File: src/rtl/qdec_nal_unpacker_if.sv
// Byte-stream bus between the Annex-B reader, the NAL unpacker and the CABAC bitstream fetch.
// The slave modport is the unpacker's view; the master modport is its environment's view.
interface qdec_nal_unpacker_if #(
  parameter int unsigned CNT_W = 16
) ();

  logic [7:0]       in_byte;
  logic             in_vld;
  logic             in_rdy;
  logic [7:0]       out_byte;
  logic             out_vld;
  logic             out_rdy;
  logic [5:0]       nal_type;
  logic [2:0]       nal_tid;
  logic             nal_hdr_vld;
  logic [CNT_W-1:0] epb_cnt;
  logic             error_intr;

  modport slave (
    input  in_byte,
    input  in_vld,
    output in_rdy,
    output out_byte,
    output out_vld,
    input  out_rdy,
    output nal_type,
    output nal_tid,
    output nal_hdr_vld,
    output epb_cnt,
    output error_intr
  );

  modport master (
    output in_byte,
    output in_vld,
    input  in_rdy,
    input  out_byte,
    input  out_vld,
    output out_rdy,
    input  nal_type,
    input  nal_tid,
    input  nal_hdr_vld,
    input  epb_cnt,
    input  error_intr
  );

endinterface

File: src/rtl/qdec_nal_unpacker.sv
// Annex-B NAL unpacker: locates start codes, decodes the two-byte NAL header and strips
// emulation-prevention bytes, presenting the RBSP as a valid/ready byte stream.
module qdec_nal_unpacker #(
  parameter int unsigned CNT_W = 16
) (
  input logic                clk,
  input logic                rst_n,
  qdec_nal_unpacker_if.slave bus
);

  typedef enum logic [2:0] {
    StSearch,
    StHdr0,
    StHdr1,
    StPayload,
    StFlush
  } state_e;

  state_e           r_state;
  logic [1:0]       r_zcnt;
  logic [1:0]       r_rem;
  logic [7:0]       r_hold;
  logic             r_hold_vld;
  logic [7:0]       r_hdr0;
  logic [7:0]       r_out_byte;
  logic             r_out_vld;
  logic [5:0]       r_nal_type;
  logic [2:0]       r_nal_tid;
  logic             r_hdr_vld;
  logic [CNT_W-1:0] r_epb_cnt;
  logic             r_err;

  logic       w_out_free;
  logic       w_in_rdy;
  logic       w_acc;
  logic [7:0] w_byte;
  logic [1:0] w_zinc;
  logic [2:0] w_tid;

  // The output register can take a new byte when empty or being drained this cycle.
  assign w_out_free = ~r_out_vld | bus.out_rdy;
  assign w_in_rdy   = rst_n & (r_state != StFlush) & w_out_free;
  assign w_acc      = bus.in_vld & w_in_rdy;
  assign w_byte     = bus.in_byte;
  assign w_zinc     = (r_zcnt == 2'd3) ? 2'd3 : r_zcnt + 2'd1;
  assign w_tid      = w_byte[2:0] - 3'd1;

  always_ff @(posedge clk or negedge rst_n) begin
    if (!rst_n) begin
      r_state    <= StSearch;
      r_zcnt     <= 2'd0;
      r_rem      <= 2'd0;
      r_hold     <= 8'h00;
      r_hold_vld <= 1'b0;
      r_hdr0     <= 8'h00;
      r_out_byte <= 8'h00;
      r_out_vld  <= 1'b0;
      r_nal_type <= 6'd0;
      r_nal_tid  <= 3'd0;
      r_hdr_vld  <= 1'b0;
      r_epb_cnt  <= '0;
      r_err      <= 1'b0;
    end else begin
      r_hdr_vld <= 1'b0;
      r_err     <= 1'b0;
      if (w_out_free) begin
        r_out_vld <= 1'b0;
      end

      case (r_state)
        StSearch: begin
          if (w_acc) begin
            if (w_byte == 8'h00) begin
              r_zcnt <= w_zinc;
            end else if (w_byte == 8'h01 && r_zcnt >= 2'd2) begin
              r_zcnt  <= 2'd0;
              r_state <= StHdr0;
            end else begin
              r_zcnt <= 2'd0;
            end
          end
        end

        StHdr0: begin
          if (w_acc) begin
            r_hdr0  <= w_byte;
            r_err   <= w_byte[7];
            r_state <= StHdr1;
          end
        end

        StHdr1: begin
          if (w_acc) begin
            r_nal_type <= r_hdr0[6:1];
            r_hdr_vld  <= 1'b1;
            if (w_byte[2:0] == 3'd0) begin
              r_err     <= 1'b1;
              r_nal_tid <= 3'd0;
            end else begin
              r_nal_tid <= w_tid;
            end
            r_state <= StPayload;
          end
        end

        StPayload: begin
          if (w_acc) begin
            if (w_byte == 8'h00) begin
              r_zcnt <= w_zinc;
            end else if (w_byte == 8'h01 && r_zcnt >= 2'd2) begin
              r_zcnt  <= 2'd0;
              r_state <= StHdr0;
            end else if (w_byte == 8'h03 && r_zcnt == 2'd2) begin
              // Emulation prevention: both zeros go out, the 0x03 is dropped.
              r_out_byte <= 8'h00;
              r_out_vld  <= 1'b1;
              r_rem      <= 2'd1;
              r_hold_vld <= 1'b0;
              r_epb_cnt  <= r_epb_cnt + CNT_W'(1);
              r_zcnt     <= 2'd0;
              r_state    <= StFlush;
            end else if ((w_byte == 8'h02 && r_zcnt == 2'd2) || r_zcnt == 2'd3) begin
              r_err  <= 1'b1;
              r_zcnt <= 2'd0;
            end else if (r_zcnt == 2'd0) begin
              r_out_byte <= w_byte;
              r_out_vld  <= 1'b1;
            end else begin
              // First held zero goes out now; the rest and the trigger byte follow in flush.
              r_out_byte <= 8'h00;
              r_out_vld  <= 1'b1;
              r_hold     <= w_byte;
              r_hold_vld <= 1'b1;
              r_rem      <= r_zcnt - 2'd1;
              r_zcnt     <= 2'd0;
              r_state    <= StFlush;
            end
          end
        end

        StFlush: begin
          if (w_out_free) begin
            r_out_vld <= 1'b1;
            if (r_rem != 2'd0) begin
              r_out_byte <= 8'h00;
              r_rem      <= r_rem - 2'd1;
              if (r_rem == 2'd1 && !r_hold_vld) begin
                r_state <= StPayload;
              end
            end else begin
              r_out_byte <= r_hold;
              r_hold_vld <= 1'b0;
              r_state    <= StPayload;
            end
          end
        end

        default: r_state <= StSearch;
      endcase
    end
  end

  assign bus.in_rdy      = w_in_rdy;
  assign bus.out_byte    = r_out_byte;
  assign bus.out_vld     = r_out_vld;
  assign bus.nal_type    = r_nal_type;
  assign bus.nal_tid     = r_nal_tid;
  assign bus.nal_hdr_vld = r_hdr_vld;
  assign bus.epb_cnt     = r_epb_cnt;
  assign bus.error_intr  = r_err;

endmodule

File: src/flat_wrapper.sv
// flat-port wrapper written by rule: the top's interface ports become plain ports
module qdec_nal_unpacker_flat 
#(
  parameter int unsigned CNT_W = 16
)
  (clk, rst_n, bus_in_byte, bus_in_vld, bus_in_rdy, bus_out_byte, bus_out_vld, bus_out_rdy, bus_nal_type, bus_nal_tid, bus_nal_hdr_vld, bus_epb_cnt, bus_error_intr);
  qdec_nal_unpacker_if #(.CNT_W(CNT_W)) bus_i ();
  input logic clk;
  input logic rst_n;
  input wire logic [$bits(bus_i.in_byte)-1:0] bus_in_byte;
  input wire logic [$bits(bus_i.in_vld)-1:0] bus_in_vld;
  output wire logic [$bits(bus_i.in_rdy)-1:0] bus_in_rdy;
  output wire logic [$bits(bus_i.out_byte)-1:0] bus_out_byte;
  output wire logic [$bits(bus_i.out_vld)-1:0] bus_out_vld;
  input wire logic [$bits(bus_i.out_rdy)-1:0] bus_out_rdy;
  output wire logic [$bits(bus_i.nal_type)-1:0] bus_nal_type;
  output wire logic [$bits(bus_i.nal_tid)-1:0] bus_nal_tid;
  output wire logic [$bits(bus_i.nal_hdr_vld)-1:0] bus_nal_hdr_vld;
  output wire logic [$bits(bus_i.epb_cnt)-1:0] bus_epb_cnt;
  output wire logic [$bits(bus_i.error_intr)-1:0] bus_error_intr;
  assign bus_i.in_byte = bus_in_byte;
  assign bus_i.in_vld = bus_in_vld;
  assign bus_in_rdy = bus_i.in_rdy;
  assign bus_out_byte = bus_i.out_byte;
  assign bus_out_vld = bus_i.out_vld;
  assign bus_i.out_rdy = bus_out_rdy;
  assign bus_nal_type = bus_i.nal_type;
  assign bus_nal_tid = bus_i.nal_tid;
  assign bus_nal_hdr_vld = bus_i.nal_hdr_vld;
  assign bus_epb_cnt = bus_i.epb_cnt;
  assign bus_error_intr = bus_i.error_intr;
  qdec_nal_unpacker #(.CNT_W(CNT_W)) u_core (.clk(clk), .rst_n(rst_n), .bus(bus_i));
endmodule
File: config.mk
export PLATFORM = asap7
export DESIGN_NAME = qdec_nal_unpacker_flat
export DESIGN_NICKNAME = d
export VERILOG_FILES = /design/src/rtl/qdec_nal_unpacker_if.sv /design/src/rtl/qdec_nal_unpacker.sv /design/src/flat_wrapper.sv
export SDC_FILE = /design/constraint.sdc
export NUM_CORES = 1
export LEC_CHECK = 0
export BUFFER_PORTS_ARGS = -buffer_cell BUFx2_ASAP7_75t_R
export CAP_MARGIN = 20
export CORE_MARGIN = 1.2
export CORE_UTILIZATION = 58
export CORNER = TC
export DETAILED_ROUTE_END_ITERATION = 12
export GPL_TIMING_DRIVEN = 1
export PLACE_DENSITY = 0.87
export SLEW_MARGIN = 20
export SYNTH_ARGS = -nofsm -noshare
export SYNTH_HDL_FRONTEND = slang
export SYNTH_SLANG_ARGS = --single-unit
File: constraint.sdc
# times in ps, capacitances in fF
create_clock -name clk -period 490 [get_ports clk]
set_input_delay 98 -clock clk [delete_from_list [all_inputs] [get_ports clk]]
set_output_delay 98 -clock clk [all_outputs]
set_load 0.5 [all_outputs]
==> results_dict.tcl, run 1 <==
set metrics [dict create \
    endpoint_kind "output port" \
    crit_arrival_ps 304 \
    h-tree-depth 3 \
    numCtsBuffers 9 \
    ctsRootBufferMaster "BUFx2" \
    yosysTopAreaCell "DFFASRHQNx1" \
    initial_core_util_pct 61.4 \
    status "completed" \
    slew_viol_final 0 \
    seqCellArea_um2 22.0 \
    layout_common_cells "BUFx2, DFFASRHQNx1, TIEHIx1" \
    viasPerCell 6.37 \
    fillers 358 \
    ys_types 27 \
    setup_ws_ps 87.5 \
    crit_fanout 14 \
    post-route-min-period_ps 402 \
    setup_tns_ps 0 \
    netlist.area_leader.share_pct 49.2 \
    clk_pin_slew_ps 31 \
    required_ps 392 \
    ant_nets 0 \
    ir_drop_mv 2.65 \
    fin_nets 432 \
    gp_congestion 0.536 \
    power_mw 0.594 \
    ys_warn_count 1 \
    port_buffers 48 \
    path_class "reg -> out" \
    multiInputGateArea_um2 19.2 \
    avgRoutedWirePerCell_um 1.62 \
    drive_gt1_share_pct 29.4 \
    grt_setup_unrepaired "no" \
    drc 0 \
    ys_seq_area_share_pct 49.2 \
    fin_util_pct 73.5 \
    worstSkewPairLatency_ps 63 \
    grt_max_degree 61 \
    skew_ps 5.51 \
    grt_pass1_wl_um 1310 \
    rows 31 \
    hold_path_depth 2 \
    synth.area.top_cells "DFFASRHQNx1, INVx1, OA21x2" \
    boundaryPins 49 \
    power_density_mw_per_mm2 11100 \
    antenna_cells 0 \
    period_share_pct 82.1 \
    track_usage_pct 8.11 \
    drtIter0Drc 86 \
    areaGrowthSynthToFinish_pct 19.7 \
    drt-total-wl_um 788 \
    postSynthCellCount 314 \
    finalHoldViolCount 0 \
    cts_setup_buffers 0 \
    synth_seq_cells 58 \
    pre_cts_slack_ps 37.9 \
    hp-class "in -> reg" \
    die_h_um 11.2 \
    fmax_mhz 2480 \
    dr_total_vias 3103 \
    setup_violations 0 \
    dr.pass1.iters 3 \
    crit_path_start_kind "flop" \
    clkSinkCount 58 \
    leakagePower_nw 36.4 \
    synth_area_per_cell_um2 0.142 \
    core_area_um2 72.8 \
    r2r_cells 6 \
    overflow 0 \
    grt_pass1_vias 2846 \
    max_slew.worst_pin.slew_ps 177 \
    relSlewSlack_pct 44.8 \
    syn-cell-area_um2 44.6 \
    dpl.hpwl_um 595 \
    clockBufferDepth 2 \
    ctsHoldBuffers 0 \
    cts_tree "done" \
    maxCapViolations 0 \
    dieArea_um2 125 \
    cts_resized 0 \
    die_w_um 11.2 \
]
## registers in the layout (all words and copies together) (netlist names), 2 cells and up
name and count:
u_core.r_hold 8, u_core.r_hdr0 6, u_core.bus.out_byte 8, u_core.r_state 3
u_core.bus.nal_tid 3, u_core.r_rem 2, u_core.bus.nal_type 6, u_core.bus.epb_cnt 16
u_core.r_zcnt 2
## cell usage after synthesis (all sizes together)
cell type,instances
OR4,3
OAI22,1
AO22,3
OAI21,9
OA21,21
AO32,9
OR5,6
OR3,16
OA211,5
AND2,11
NOR2,22
AND4,3
XNOR2,12
AOI221,1
BUF,13
TIEHI,1
DFFASRHQN,58
MAJ,1
AO211,1
AOI21,5
OR2,8
NAND2,20
AO221,3
INV,56
AO21,20
AND3,6
## power breakdown
group	internal [mW]	leakage, nW	switching (mW)	total [mW]
logic	0.129	24.4	0.118	0.248
clock network	0.0546	2.05	0.0522	0.107
registers	0.197	10.0	0.0414	0.239
## through the flow
stage	area, µm²	hold WS, ps	std cells
floorplan	47.1	56.0	371
global placement	51.8	58.6	471
detailed placement	51.8	59.4	471
CTS	53.5	54.4	487
global route	53.5	49.5	487
finish	53.5	55.5	487
## final timing paths
kind / from / end / slack, ps
setup / recovery: u_core.r_state[0]$_DFFE_PN0P_ / bus_in_rdy / 88
setup reg to reg: u_core.r_zcnt[0]$_DFFE_PN0P_ / u_core.bus.epb_cnt[14]$_DFFE_PN0P_ / 98
hold / removal: bus_in_byte[4] / u_core.r_hold[4]$_DFFE_PN0P_ / 55
max in group asynchronous: rst_n / u_core.bus.nal_type[1]$_DFFE_PN0P_ / 367
hold reg to reg: u_core.bus.nal_tid[1]$_DFFE_PN0P_ / u_core.bus.nal_tid[1]$_DFFE_PN0P_ / 57
min in group asynchronous: rst_n / u_core.bus.epb_cnt[0]$_DFFE_PN0P_ / 77
## metal layers
metal,track usage [%],wire length (µm),part of all wire (%),vias up
M3,15.6,388,49,199
M5,3.08,40,5.1,0
M4,3.20,83,11,41
M1,-,-,-,1194
M7,0,0,0,-
M2,18.1,276,35,1669
M6,0,0,0,0
## critical path, cell delays in order, from the launching register on
cell and delay, ps:
DFFASRHQNx1 92, NAND2x1 48, OR2x2 49, AND3x1 32, BUFx2 19
## layout make-up
type                    count  share of cell area (%)
well taps                  62                    3.38
clock inverters             2                   0.327
inverters                  56                    4.58
multi-input cells         186                    36.0
clock buffers              14                    2.84
tie cells                  58                    4.75
repair buffers             51                    7.04
flip-flops and latches     58                    41.1
## cells by family (layout without fill, tap and decap cells)
family,count (synthesis),in the layout,share of synthesized area (%)
AND/OR/NAND/NOR,95,95,19.2
AO/OA/AOI/OAI,78,78,19.2
buffers and inverters,69,123,7.61
flip-flops,58,58,49.2
XOR/XNOR,12,12,4.34
adder cells (fa/ha/maj),1,1,0.294
other,1,58,0.0980
(Power assumes the default switching activity.)
==> run 2, diff against run 1 <==
--- a/config.mk
+++ b/config.mk
@@ -5,14 +5,15 @@
 export SDC_FILE = /design/constraint.sdc
 export NUM_CORES = 1
 export LEC_CHECK = 0
+export ABC_AREA = 1
 export BUFFER_PORTS_ARGS = -buffer_cell BUFx2_ASAP7_75t_R
 export CAP_MARGIN = 20
 export CORE_MARGIN = 1.2
-export CORE_UTILIZATION = 58
+export CORE_UTILIZATION = 60
 export CORNER = TC
 export DETAILED_ROUTE_END_ITERATION = 12
 export GPL_TIMING_DRIVEN = 1
-export PLACE_DENSITY = 0.87
+export PLACE_DENSITY = 0.88
 export SLEW_MARGIN = 20
 export SYNTH_ARGS = -nofsm -noshare
 export SYNTH_HDL_FRONTEND = slang
==> constraint.sdc (replaced) <==
# times in ps, capacitances in fF
create_clock -name clk -period 415 [get_ports clk]
set_input_delay 83 -clock clk [delete_from_list [all_inputs] [get_ports clk]]
set_output_delay 83 -clock clk [all_outputs]
set_load 0.5 [all_outputs]
==> run 2 against run 1 <==
Against the previous run: register-to-register slack lost 26 ps; first-iteration DRC count up 5.8%; utilization down 3.0 points; critical path type is now reg -> reg; critical endpoint is now u_core.r_hold[6]$_DFFE_PN0P_.
==> results_dict.tcl, run 2 <==
set metrics [dict create \
    avgRoutedWirePerCell_um 1.71 \
    postSynthCellCount 435 \
    ctsRootBufferMaster "BUFx2" \
    h-tree-depth 3 \
    post-route-min-period_ps 342 \
    clkSinkCount 58 \
    cts_resized 0 \
    r2r_cells 7 \
    hp-class "in -> async" \
    max_slew.worst_pin.slew_ps 169 \
    ys.flop_type "DFFASRHQNx1" \
    endpoint_kind "flop" \
    numCtsBuffers 9 \
    boundaryPins 49 \
    dr_total_vias 3920 \
    power_density_mw_per_mm2 9900 \
    fillers 494 \
    clk_pin_slew_ps 34 \
    areaGrowthSynthToFinish_pct 13.7 \
    grt_pass1_wl_um 1750 \
    setup_violations 0 \
    overflow 0 \
    clockBufferDepth 2 \
    grt_max_degree 55 \
    fin_cells 618 \
    m2Wirelength_um 367 \
    rows 36 \
    grt_setup_unrepaired "no" \
    finalHoldViolCount 0 \
    reg2reg_setup_slack_ps 73 \
    yosysMostFrequentCell "INVx1" \
    synth_area_per_cell_um2 0.137 \
    status "completed" \
    drtIter0Drc 91 \
    netlist.area_leader.share_pct 36.9 \
    dieArea_um2 153 \
    skew_ps 6.50 \
    async_flop_share_pct 100 \
    antenna_cells 0 \
    maxCapViolations 0 \
    wl_m3_um 534 \
    r2r-start "u_core.r_state[2]$_DFFE_PN0P_" \
    ys_warn_count 1 \
    hold-worst-slack_ps 13.1 \
    r2r_end "u_core.r_hold[6]$_DFFE_PN0P_" \
    ir_drop_mv 4.36 \
    worstSkewPairLatency_ps 64 \
    slew_viol_final 0 \
    drt-total-wl_um 1060 \
    cts_tree "done" \
    viasPerCell 6.34 \
    required_ps 461 \
    die_w_um 12.4 \
    setup_ws_ps 72.5 \
    route.m4.wl_um 112 \
    synth.area.top_cells "DFFASRHQNx1, NOR2x1, OAI21x1" \
    dr.pass1.iters 4 \
    pre_cts_slack_ps 54.6 \
    core_area_um2 96.1 \
    yosysTopAreaCell "DFFASRHQNx1" \
    synth_common_cells "INVx1, DFFASRHQNx1, NOR2x1" \
    die_h_um 12.4 \
    initial_core_util_pct 62.0 \
    port_buffers 48 \
    leakagePower_nw 47.5 \
    path_class "reg -> reg" \
    gp_congestion 0.537 \
    fin_nets 553 \
    fmax_mhz 2920 \
    dp.cells 602 \
    place_area_um2 66.2 \
    setup_tns_ps 0 \
    grt_pass1_vias 3725 \
    cts_setup_buffers 0 \
    largest_reg_flops 16 \
    layout_common_cells "INVx1, NOR2x1, DFFASRHQNx1, TIEHIx1, BUFx2" \
    ys_types 30 \
    ctsHoldBuffers 0 \
    dpl.hpwl_um 838 \
    period_share_pct 82.5 \
    mostFrequentLayoutCell "INVx1" \
    crit_arrival_ps 389 \
    relSlewSlack_pct 47.2 \
    highest_layer "M5" \
    syn-cell-area_um2 59.6 \
    ant_nets 0 \
    fin_area_um2 67.7 \
    crit_fanout 17 \
    drive_gt1_share_pct 25.1 \
    power_mw 0.670 \
    synth_seq_cells 58 \
    fin_util_pct 70.5 \
    drc 0 \
    ys_seq_area_share_pct 36.9 \
    crit_path_start_kind "flop" \
    track_usage_pct 8.88 \
]
run 2: changes by cell type in the layout (fill, tap and decap cells not counted), sizes merged, moves of 10 or more:
cell / delta
OAI21: +25
AOI21: +10
XOR2: +16
NAND2: +24
NOR2: +48
INV: +29
NAND3: +14
NOR3: +20
OR3: -10
XNOR2: -12
run 2: layout make-up:
class / instances / area, µm² / share of cell area (%)
multi-input cells: 283 / 32.1 / 47.4
flip-flops and latches: 58 / 22.0 / 32.5
inverters: 81 / 3.82 / 5.64
repair buffers: 50 / 3.67 / 5.43
tie cells: 58 / 2.54 / 3.75
well taps: 72 / 2.10 / 3.10
clock inverters: 7 / 0.846 / 1.25
clock buffers: 9 / 0.656 / 0.969
run 2: routing by layer:
metal	GRT usage [%]	vias to the layer above
M7	0	-
M3	18.5	217
M6	0	0
M5	2.59	0
M1	-	1518
M4	2.41	44
M2	19.8	2141
run 2: worst max path at each step:
stage | startpoint | endpoint | depth (start not counted)
after floorplan | bus_in_byte[1] | u_core.r_hold[5]$_DFFE_PN0P_ | 11
after global placement | bus_in_byte[4] | u_core.bus.out_byte[4]$_DFFE_PN0P_ | 9
after detailed placement | bus_in_byte[4] | u_core.bus.out_byte[3]$_DFFE_PN0P_ | 9
after CTS | u_core.r_state[1]$_DFFE_PN0P_ | bus_in_rdy | 4
after global routing | u_core.r_state[2]$_DFFE_PN0P_ | u_core.r_hold[5]$_DFFE_PN0P_ | 7
final | u_core.r_state[2]$_DFFE_PN0P_ | u_core.r_hold[6]$_DFFE_PN0P_ | 7
run 2: kinds of logic (layout without fill, tap and decap cells):
kind of cell,after synthesis,in the layout,synth area share [%]
xor+xnor,16,16,4.31
simple gates,173,173,32.3
buf+inv,93,147,9.13
compound gates,94,94,17.3
flops,58,58,36.9
other cells,1,58,0.0734
run 2: where the power goes:
group | internal [mW] | switching [mW] | total [mW]
logic | 0.126 | 0.215 | 0.340
clock network | 0.0311 | 0.0722 | 0.103
registers | 0.195 | 0.0312 | 0.227
total | 0.352 | 0.318 | 0.670
run 2: worst max-delay path, cell delays in order (launching register included):
cell         delay (ps)
DFFASRHQNx1          99
NAND3x2              59
INVx5                29
NAND2x2              20
NOR2x2               15
NAND2x2              46
NOR3x1               34
NOR2x2               15
==> run 3, diff against run 2 <==
--- a/config.mk
+++ b/config.mk
@@ -9,11 +9,11 @@
 export BUFFER_PORTS_ARGS = -buffer_cell BUFx2_ASAP7_75t_R
 export CAP_MARGIN = 20
 export CORE_MARGIN = 1.2
-export CORE_UTILIZATION = 60
+export CORE_UTILIZATION = 54
 export CORNER = TC
 export DETAILED_ROUTE_END_ITERATION = 12
 export GPL_TIMING_DRIVEN = 1
-export PLACE_DENSITY = 0.88
+export PLACE_DENSITY = 0.84
 export SLEW_MARGIN = 20
 export SYNTH_ARGS = -nofsm -noshare
 export SYNTH_HDL_FRONTEND = slang
==> constraint.sdc (replaced) <==
# times in ps, capacitances in fF
create_clock -name clk -period 302 [get_ports clk]
set_input_delay 60.4 -clock clk [delete_from_list [all_inputs] [get_ports clk]]
set_output_delay 60.4 -clock clk [all_outputs]
set_load 0.5 [all_outputs]
==> run 3 against run 2 <==
Against the previous run: worst setup slack worse by 71 ps; largest power group unchanged; utilization down 3.1 points; critical endpoint is now u_core.bus.epb_cnt[7]$_DFFE_PN0P_; flip-flop and latch count unchanged.
==> results_dict.tcl, run 3 (synthesis gave the netlist of run 2 again) <==
set metrics [dict create \
    dr.pass1.iters 3 \
    power_density_mw_per_mm2 13400 \
    track_usage_pct 8.29 \
    viasPerCell 6.17 \
    crit_fanout 10 \
    ir_drop_mv 6.54 \
    r2r-start "u_core.r_zcnt[1]$_DFFE_PN0P_" \
    initial_core_util_pct 55.7 \
    ctsRootBufferMaster "BUFx2" \
    core_area_um2 107 \
    ant_nets 0 \
    dp.cells 628 \
    drt-total-wl_um 1120 \
    fillers 530 \
    dr_total_vias 4085 \
    fin_cells 662 \
    port_buffers 48 \
    clk_pin_slew_ps 36 \
    crit_arrival_ps 348 \
    grt_max_degree 39 \
    antenna_cells 0 \
    post-route-min-period_ps 301 \
    numCtsBuffers 9 \
    areaGrowthSynthToFinish_pct 20.9 \
    boundaryPins 49 \
    clockBufferDepth 2 \
    die_h_um 12.9 \
    fmax_mhz 3320 \
    skew_ps 6.07 \
    layout_common_cells "INVx1, NOR2x1, BUFx2, DFFASRHQNx1, TIEHIx1" \
    grt_setup_unrepaired "yes" \
    mostFrequentLayoutCell "INVx1" \
    holdPathEnd "u_core.r_hold[7]$_DFFE_PN0P_" \
    setup_tns_ps 0 \
    grt_pass1_vias 3795 \
    overflow 0 \
    maxCapViolations 0 \
    r2r_cells 10 \
    ctsHoldBuffers 0 \
    dpl.hpwl_um 873 \
    r2r_end "u_core.bus.epb_cnt[7]$_DFFE_PN0P_" \
    reg2reg_setup_slack_ps 1 \
    rows 38 \
    hold_path_depth 3 \
    slew_viol_final 0 \
    leakagePower_nw 55.6 \
    avgRoutedWirePerCell_um 1.70 \
    endpoint_kind "flop" \
    largest_reg_flops 16 \
    cts_tree "done" \
    drive_gt1_share_pct 30.5 \
    dieArea_um2 166 \
    drtIter0Drc 77 \
    drc 0 \
    status "completed" \
    finalHoldViolCount 0 \
    worstSkewPairLatency_ps 65 \
    hp-class "in -> reg" \
    fin_nets 593 \
    crit_path_start_kind "flop" \
    holdCritStartpoint "bus_in_byte[7]" \
    die_w_um 12.9 \
    h-tree-depth 3 \
    gp_congestion 0.532 \
    period_share_pct 99.6 \
    max_slew.worst_pin.slew_ps 123 \
    power_mw 0.968 \
    required_ps 349 \
    setup_violations 0 \
    path_class "reg -> reg" \
    grt_pass1_wl_um 1820 \
    clkSinkCount 58 \
    relSlewSlack_pct 61.7 \
]
run 3: cell types whose count changed in the layout (fill, tap and decap cells not counted), sizes merged:
cell,before,now
BUF,59,98
INV,87,88
run 3: worst max path at each step:
stage / start / endpoint / cells past startpoint
6_report: u_core.r_zcnt[1]$_DFFE_PN0P_ / u_core.bus.epb_cnt[7]$_DFFE_PN0P_ / 10
5_1_grt: u_core.r_zcnt[1]$_DFFE_PN0P_ / u_core.r_hold[5]$_DFFE_PN0P_ / 10
4_1_cts: u_core.r_state[0]$_DFFE_PN0P_ / u_core.r_hold[6]$_DFFE_PN0P_ / 8
3_5_place_dp: u_core.r_state[1]$_DFFE_PN0P_ / u_core.bus.out_byte[5]$_DFFE_PN0P_ / 7
3_3_place_gp: u_core.r_state[1]$_DFFE_PN0P_ / u_core.bus.out_byte[4]$_DFFE_PN0P_ / 7
2_1_floorplan: u_core.r_state[1]$_DFFE_PN0P_ / u_core.r_hold[1]$_DFFE_PN0P_ / 9
run 3: metrics by stage:
step / hold WS [ps] / utilization, % / cell area [µm²] / setup WS (ps)
after floorplan: 39.2 / - / 62.1 / 10.6
after global placement: 56.1 / 64.0 / 68.4 / -1.88
after detailed placement: 57.6 / 64.0 / 68.4 / -8.20
after CTS: 18.1 / 65.9 / 70.4 / 1.02
after global routing: 17.2 / 67.4 / 72.0 / -7.80
final: 19.2 / 67.4 / 72.0 / 1.22
run 3: per-layer routing:
layer	track usage, %	wire length (µm)	vias to the layer above	share of wire (%)
M1	-	-	1597	-
M4	2.16	103	40	9.2
M2	18.6	407	2225	36
M5	2.22	30	0	2.7
M3	17.5	582	223	52
M7	0	0	-	0
M6	0	0	0	0
run 3: cell type report:
cell class / count / area, µm² / area share [%]
tap: 76 / 2.22 / 3.08
multi-input combinational: 283 / 32.3 / 44.8
clock buffer: 9 / 0.656 / 0.911
sequential: 58 / 22.0 / 30.5
clock inverter: 7 / 0.846 / 1.17
timing repair buffer: 89 / 7.60 / 10.5
timing repair inverter: 1 / 0.0729 / 0.101
tie: 58 / 2.54 / 3.52
inverter: 81 / 3.83 / 5.32
run 3: timing repair:
item                                    4_1_cts  5_1_grt
gates resized for setup                       2        5
cloned                                        0        2
setup buffers                                 4       12
pin swaps                                     2        3
endpoints found under the setup margin       30       39
run 3: worst max-delay path, cell delays in order, from the launching register on:
cell and delay (ps):
DFFASRHQNx1 73, BUFx3 27, INVx1 11, NAND2x1 11, NOR2x1 14, NAND2x1 17, NAND2x2 26, NOR2x2 29
NAND2x2 39, OAI21x1 20, OAI21x1 11
run 3: report_power, final:
| part | internal [mW] | total (mW) | switching (mW) |
|---|---|---|---|
| registers | 0.268 | 0.301 | 0.0323 |
| logic | 0.209 | 0.524 | 0.316 |
| clock network | 0.0427 | 0.143 | 0.0998 |
